**src/rtl/rupt_pkg.sv**
```systemverilog
// Shared types, source indices and vector arithmetic for the RUPT scheduler.
// Optional build macro: RUPT_LOCK_EN (service watchdog in rupt_ctrl).
package rupt_pkg;

  localparam int N_RUPT_DEFAULT = 10;

  typedef enum logic [1:0] {
    IDLE,
    TAKE,
    SERVICE,
    RETURN
  } rupt_state_t;

  // Source indices; lower index means higher priority.
  localparam int T6RUPT    = 0;
  localparam int T5RUPT    = 1;
  localparam int T3RUPT    = 2;
  localparam int T4RUPT    = 3;
  localparam int KEYRUPT1  = 4;
  localparam int KEYRUPT2  = 5;
  localparam int UPRUPT    = 6;
  localparam int DOWNRUPT  = 7;
  localparam int RADARRUPT = 8;
  localparam int HANDRUPT  = 9;

  // Vector address of a source, wrapped to the 12-bit address space.
  function automatic logic [11:0] rupt_vector(input logic [11:0] base,
                                              input int          stride,
                                              input int          idx);
    return base + 12'(stride * idx);
  endfunction

endpackage

```
**src/rtl/rupt_prio_enc.sv**
```systemverilog
// Fixed-priority encoder: the lowest set request bit wins.
module rupt_prio_enc #(
  parameter int N  = 10,
  parameter int IW = (N > 1) ? $clog2(N) : 1
) (
  input  logic [N-1:0]  req,
  output logic          valid,
  output logic [IW-1:0] idx,
  output logic [N-1:0]  onehot
);

  // Scan from the top down so the lowest set bit is the last one written.
  always_comb begin
    valid  = |req;
    idx    = '0;
    onehot = '0;
    for (int i = N - 1; i >= 0; i--) begin
      if (req[i]) begin
        idx       = IW'(i);
        onehot    = '0;
        onehot[i] = 1'b1;
      end
    end
  end

endmodule

```
**src/rtl/rupt_ctrl.sv**
```systemverilog
// RUPT scheduler: latches request edges, takes the highest-priority one at a
// safe boundary and sequences flush/redirect on entry and RESUME. Macro: RUPT_LOCK_EN.
module rupt_ctrl
  import rupt_pkg::*;
#(
  parameter int          N_RUPT           = N_RUPT_DEFAULT,
  parameter logic [11:0] VEC_BASE         = 12'o4000,
  parameter int          VEC_STRIDE       = 4,
  parameter int          RUPT_LOCK_CYCLES = 1024
) (
  input  logic              clock,
  input  logic              rst,
  input  logic [N_RUPT-1:0] rupt_req,
  input  logic              instr_valid,
  input  logic              extend_pend,
  input  logic              index_pend,
  input  logic              ovf_a,
  input  logic              inhint,
  input  logic              relint,
  input  logic              resume,
  input  logic [11:0]       pc_next,
  output logic              flush,
  output logic              redirect_en,
  output logic [11:0]       redirect_pc,
  output logic              in_isr,
  output logic [N_RUPT-1:0] pending,
  output logic [N_RUPT-1:0] ack,
  output logic              rupt_lock,
  output rupt_state_t       state_dbg
);

  localparam int IW = (N_RUPT > 1) ? $clog2(N_RUPT) : 1;

  // Handshake-free block: every input is a level or a single-cycle pulse
  // sampled on the rising clock; ack/flush/redirect are same-cycle strobes.

  rupt_state_t       state, state_nxt;
  logic [N_RUPT-1:0] req_q;
  logic [N_RUPT-1:0] pend_q;
  logic [N_RUPT-1:0] rise;
  logic [N_RUPT-1:0] pend_clr;
  logic              inhibit_q;
  logic [11:0]       saved_pc_q;
  logic              prio_valid;
  logic [IW-1:0]     prio_idx;
  logic [N_RUPT-1:0] prio_onehot;
  logic              take_ok;
  logic              force_ret;

  rupt_prio_enc #(.N(N_RUPT), .IW(IW)) u_prio (
    .req    (pend_q),
    .valid  (prio_valid),
    .idx    (prio_idx),
    .onehot (prio_onehot)
  );

  assign rise    = rupt_req & ~req_q;
  assign take_ok = (state == IDLE) & instr_valid & prio_valid & ~inhibit_q
                 & ~extend_pend & ~index_pend & ~ovf_a;

  // A new edge on the same bit being acked this cycle stays pending.
  always_ff @(posedge clock) begin
    if (rst) begin
      req_q      <= '0;
      pend_q     <= '0;
      inhibit_q  <= 1'b0;
      saved_pc_q <= '0;
      state      <= IDLE;
    end else begin
      req_q  <= rupt_req;
      pend_q <= (pend_q & ~pend_clr) | rise;
      if (inhint) begin
        inhibit_q <= 1'b1;
      end else if (relint) begin
        inhibit_q <= 1'b0;
      end
      if (take_ok) begin
        saved_pc_q <= pc_next;
      end
      state <= state_nxt;
    end
  end

  always_comb begin
    state_nxt   = state;
    flush       = 1'b0;
    redirect_en = 1'b0;
    redirect_pc = '0;
    in_isr      = 1'b0;
    ack         = '0;
    pend_clr    = '0;
    case (state)
      IDLE: begin
        if (take_ok) begin
          state_nxt   = TAKE;
          flush       = 1'b1;
          redirect_en = 1'b1;
          redirect_pc = rupt_vector(VEC_BASE, VEC_STRIDE, int'(prio_idx));
          ack         = prio_onehot;
          pend_clr    = prio_onehot;
        end
      end
      TAKE: begin
        in_isr    = 1'b1;
        state_nxt = SERVICE;
      end
      SERVICE: begin
        in_isr = 1'b1;
        if (resume || force_ret) begin
          state_nxt = RETURN;
        end
      end
      RETURN: begin
        in_isr      = 1'b1;
        flush       = 1'b1;
        redirect_en = 1'b1;
        redirect_pc = saved_pc_q;
        state_nxt   = IDLE;
      end
      default: state_nxt = IDLE;
    endcase
  end

`ifdef RUPT_LOCK_EN
  localparam int CW = (RUPT_LOCK_CYCLES > 2) ? $clog2(RUPT_LOCK_CYCLES) : 1;

  logic [CW-1:0] lock_cnt;
  logic          lock_q;

  // Counter restarts on every entry so each ISR gets the full budget.
  always_ff @(posedge clock) begin
    if (rst) begin
      lock_cnt <= '0;
      lock_q   <= 1'b0;
    end else begin
      if (state_nxt == TAKE) begin
        lock_cnt <= '0;
      end else if (state == SERVICE) begin
        lock_cnt <= lock_cnt + 1'b1;
      end
      lock_q <= force_ret;
    end
  end

  assign force_ret = (state == SERVICE) & ~resume
                   & (lock_cnt == CW'(RUPT_LOCK_CYCLES - 1));
  assign rupt_lock = lock_q;
`else
  localparam int unused_lock_cycles = RUPT_LOCK_CYCLES;

  assign force_ret = 1'b0;
  assign rupt_lock = 1'b0;
`endif

  assign pending   = pend_q;
  assign state_dbg = state;

endmodule

```
**config.mk**
```make
export PLATFORM = ihp-sg13g2
export DESIGN_NAME = rupt_ctrl
export DESIGN_NICKNAME = d
export VERILOG_FILES = /design/src/rtl/rupt_pkg.sv /design/src/rtl/rupt_prio_enc.sv /design/src/rtl/rupt_ctrl.sv
export SDC_FILE = /design/constraint.sdc
export NUM_CORES = 1
export LEC_CHECK = 0
export ABC_CLOCK_PERIOD_IN_PS = 1400
export BUFFER_PORTS_ARGS = -buffer_cell sg13g2_buf_2
export CAP_MARGIN = 10
export CORE_MARGIN = 24
export CORE_UTILIZATION = 25
export CTS_BUF_LIST = sg13g2_buf_16
export DETAILED_ROUTE_END_ITERATION = 8
export PLACE_DENSITY_LB_ADDON = 0.3
export SYNTH_ARGS = -nofsm -noshare
export SYNTH_HDL_FRONTEND = slang
export SYNTH_SLANG_ARGS = --single-unit
```
**constraint.sdc**
```tcl
create_clock -name clock -period 1.4 [get_ports clock]
set_clock_uncertainty 0.1 [all_clocks]
set_input_delay 0.28 -clock clock [delete_from_list [all_inputs] [get_ports clock]]
set_output_delay 0.28 -clock clock [all_outputs]
set_load 0.05 [all_outputs]
```
==> reports/qor.yml <==
synthesis:
  synth_seq_cells: 35
  synth_area_leaders: "dfrbpq_1 51%, o21ai_1 6.5%, a21oi_1 6.0%"
  synth_compound_area_frac: 0.151
  synth.distinct_cells: 27
  synth_cells: 216
  ys_seq_area_frac: 0.512
  yosysWarnings: 1
  netlist_area_um2: 3350
  synth-xor-area-share: 0.00433
  synth_comb_area_leader: "simple AND/OR/NAND/NOR gates"
  ys.flop_type: "dfrbpq_1"
  yosys.area_share.simple: 0.259
  synth_top_area_frac: 0.512
  synth_largest_area_cell: "dfrbpq_1"
  syn_avg_cell_area_um2: 15.5
  synth_mux_area_frac: 0
pwr:
  p_leak_uw: 0.483
  ir_drop_v: 0.00473
  total_power_uw: 3060
  power.density_nw_per_um2: 546
drt:
  drt_first_pass_iters: 4
  drt-vias-per-instance: 5.00
  dr.first_iter.drc_count: 165
  antenna_left: 0
  wl_per_cell_um: 24.7
  drc: 0
  vias: 1935
  routed_wl_mm: 9.56
die:
  num_io_pins: 69
  die_width_um: 164
  die-area_um2: 26800
  initial_core_util: 0.264
  die_height_um: 164
  tap_cells: 0
  core_um2: 12700
  row_count: 29
sta:
  fin_crit_sh: 1.19
  finalHoldViolCount: 0
  worst_slew_pin_slew_ns: 0.181
  slew-limit-headroom: 0.928
  drv_fanout: 0
  holdWs_ns: 0.177
  fin_crit_ns: 1.66
  setup-violations-final: 17
  postLayoutSetupSlackWorst_ns: -0.262
  finalSetupTns_ns: -2.80
  drv_slew: 0
  fmax_mhz: 602
  rsz0062_at_grt: "yes"
clock_network:
  clk_pin_slew_ns: 0.02
  numCtsBuffers: 9
  cts_tree: "done"
  numClockSinks: 35
  ctsHoldBuffers: 0
  htreeDepth: 3
  cts_max_path_buffers: 2
  clk_latency_ns: 0.16
  cts_root_buf: "buf_16"
finish:
  n_fill_cell: 804
  final_nets: 413
  fin_area_um2: 5600
  antenna_cells: 0
  areaGrowthSynthToFinish_pct: 67.3
  final_cell_mix: "52 x buf_2, 50 x buf_1, 35 x tiehi"
  drive_above_1_share: 0.336
  final_common_cell: "buf_2"
setup_path:
  worstPathArrival_ns: 1.28
  criticalPathCategory: "flop to primary output"
  critPathMaxFanout: 3
  critPathRequiredTime_ns: 1.02
  end_kind: "primary output"
  worstSetupStartpointType: "flop"
outcome:
  outcome: "finished with violations"
  violations: "negative setup slack"
global_routing:
  grt_pass1_vias: 2090
  grtUsageTotal: 0.0487
  overflow: 0
  grt_pass1_wl_mm: 14.1
  grt_max_degree: 9
  grt_antenna_before_repair: 0
  use_metal4: 0.000679
  top_usage_layer: "Metal2"
  metal3_usage: 0.0721
  use_metal2: 0.129
placed_design:
  port_buffers: 67
  place_area_um2: 4600
  dp_hpwl_mm: 7.60
  gp_congestion: 0.482
job:
  cap_violations: 0
worst_hold_path:
  worstHoldPathType: "input port to flop"
[critical path, stage by stage (launching register included)]
cell and delay [ns]:
dfrbpq_2 0.18, nor4_2 0.20, nand4_1 0.16, buf_4 0.12, buf_1 0.08, buf_8 0.08
o21ai_1 0.13, buf_4 0.17
[final timing paths]
path	from	end	slack [ns]	depth (start not counted)
worst max-delay path	pending[3]	redirect_pc[4]	-0.26	7
worst min-delay path	rupt_req[5]	req_q[5]	0.18	2
worst max register to register	pending[3]	state_dbg[0]	0.08	8
worst min register to register	saved_pc_q[1]	saved_pc_q[1]	0.20	2
[synth_stat cells, types with 7 or more instances]
cell type,instances
dfrbpq_1,35
o21ai_1,24
a21oi_1,22
nor2_1,20
inv_1,17
nand3_1,14
nor3_1,12
buf_1,11
nor2b_1,11
and2_1,10
nor4_1,7
[state kept, by name, indices dropped and copies added, names as in the netlist]
register / count
saved_pc_q: 12
pending: 10
req_q: 10
state_dbg: 2
inhibit_q: 1
[routing by layer]
layer   vias up  routed length [um]  part of all wire
Metal4        0                 224             0.023
Metal3       33                3780              0.40
Metal2      824                5550              0.58
Metal1     1078                   -                 -
Metal5        -                   0                 0
[cells by family after synthesis]
logic type	count (synthesis)
xor gates and xnor gates	1
AOI/OAI and AO/OA	53
DFF	35
and+or+nand+nor	94
buffers and inverters	31
other	2
[through the flow]
step,worst slack (ns),instances,utilization
finish,-0.262,387,0.442
global route,-0.364,387,0.442
CTS,-0.291,385,0.429
detailed placement,-0.237,357,0.363
global placement,-0.201,357,0.363
floorplan,-0.238,250,-
[cell type report]
cell class | instances | area, um2 | area share
sequential | 35 | 1740 | 0.310
timing repair buffer | 135 | 1550 | 0.276
tie | 36 | 261 | 0.0466
multi-input combinational | 148 | 1520 | 0.271
inverter | 17 | 92.5 | 0.0165
clock buffer | 9 | 408 | 0.0728
clock inverter | 7 | 38.1 | 0.00680
[power breakdown]
part           switching (uW)  internal (uW)
Sequential               20.6           1410
Clock                     370            947
Combinational             187            125
[timing repair]
item / 4_1_cts / 5_1_grt
pin swaps: 13 / 12
gates resized for setup: 49 / 20
setup endpoints to repair: 28 / 35
setup buffers: 12 / 4
cloned: 0 / 0
Power figures use the tool's default switching activity.
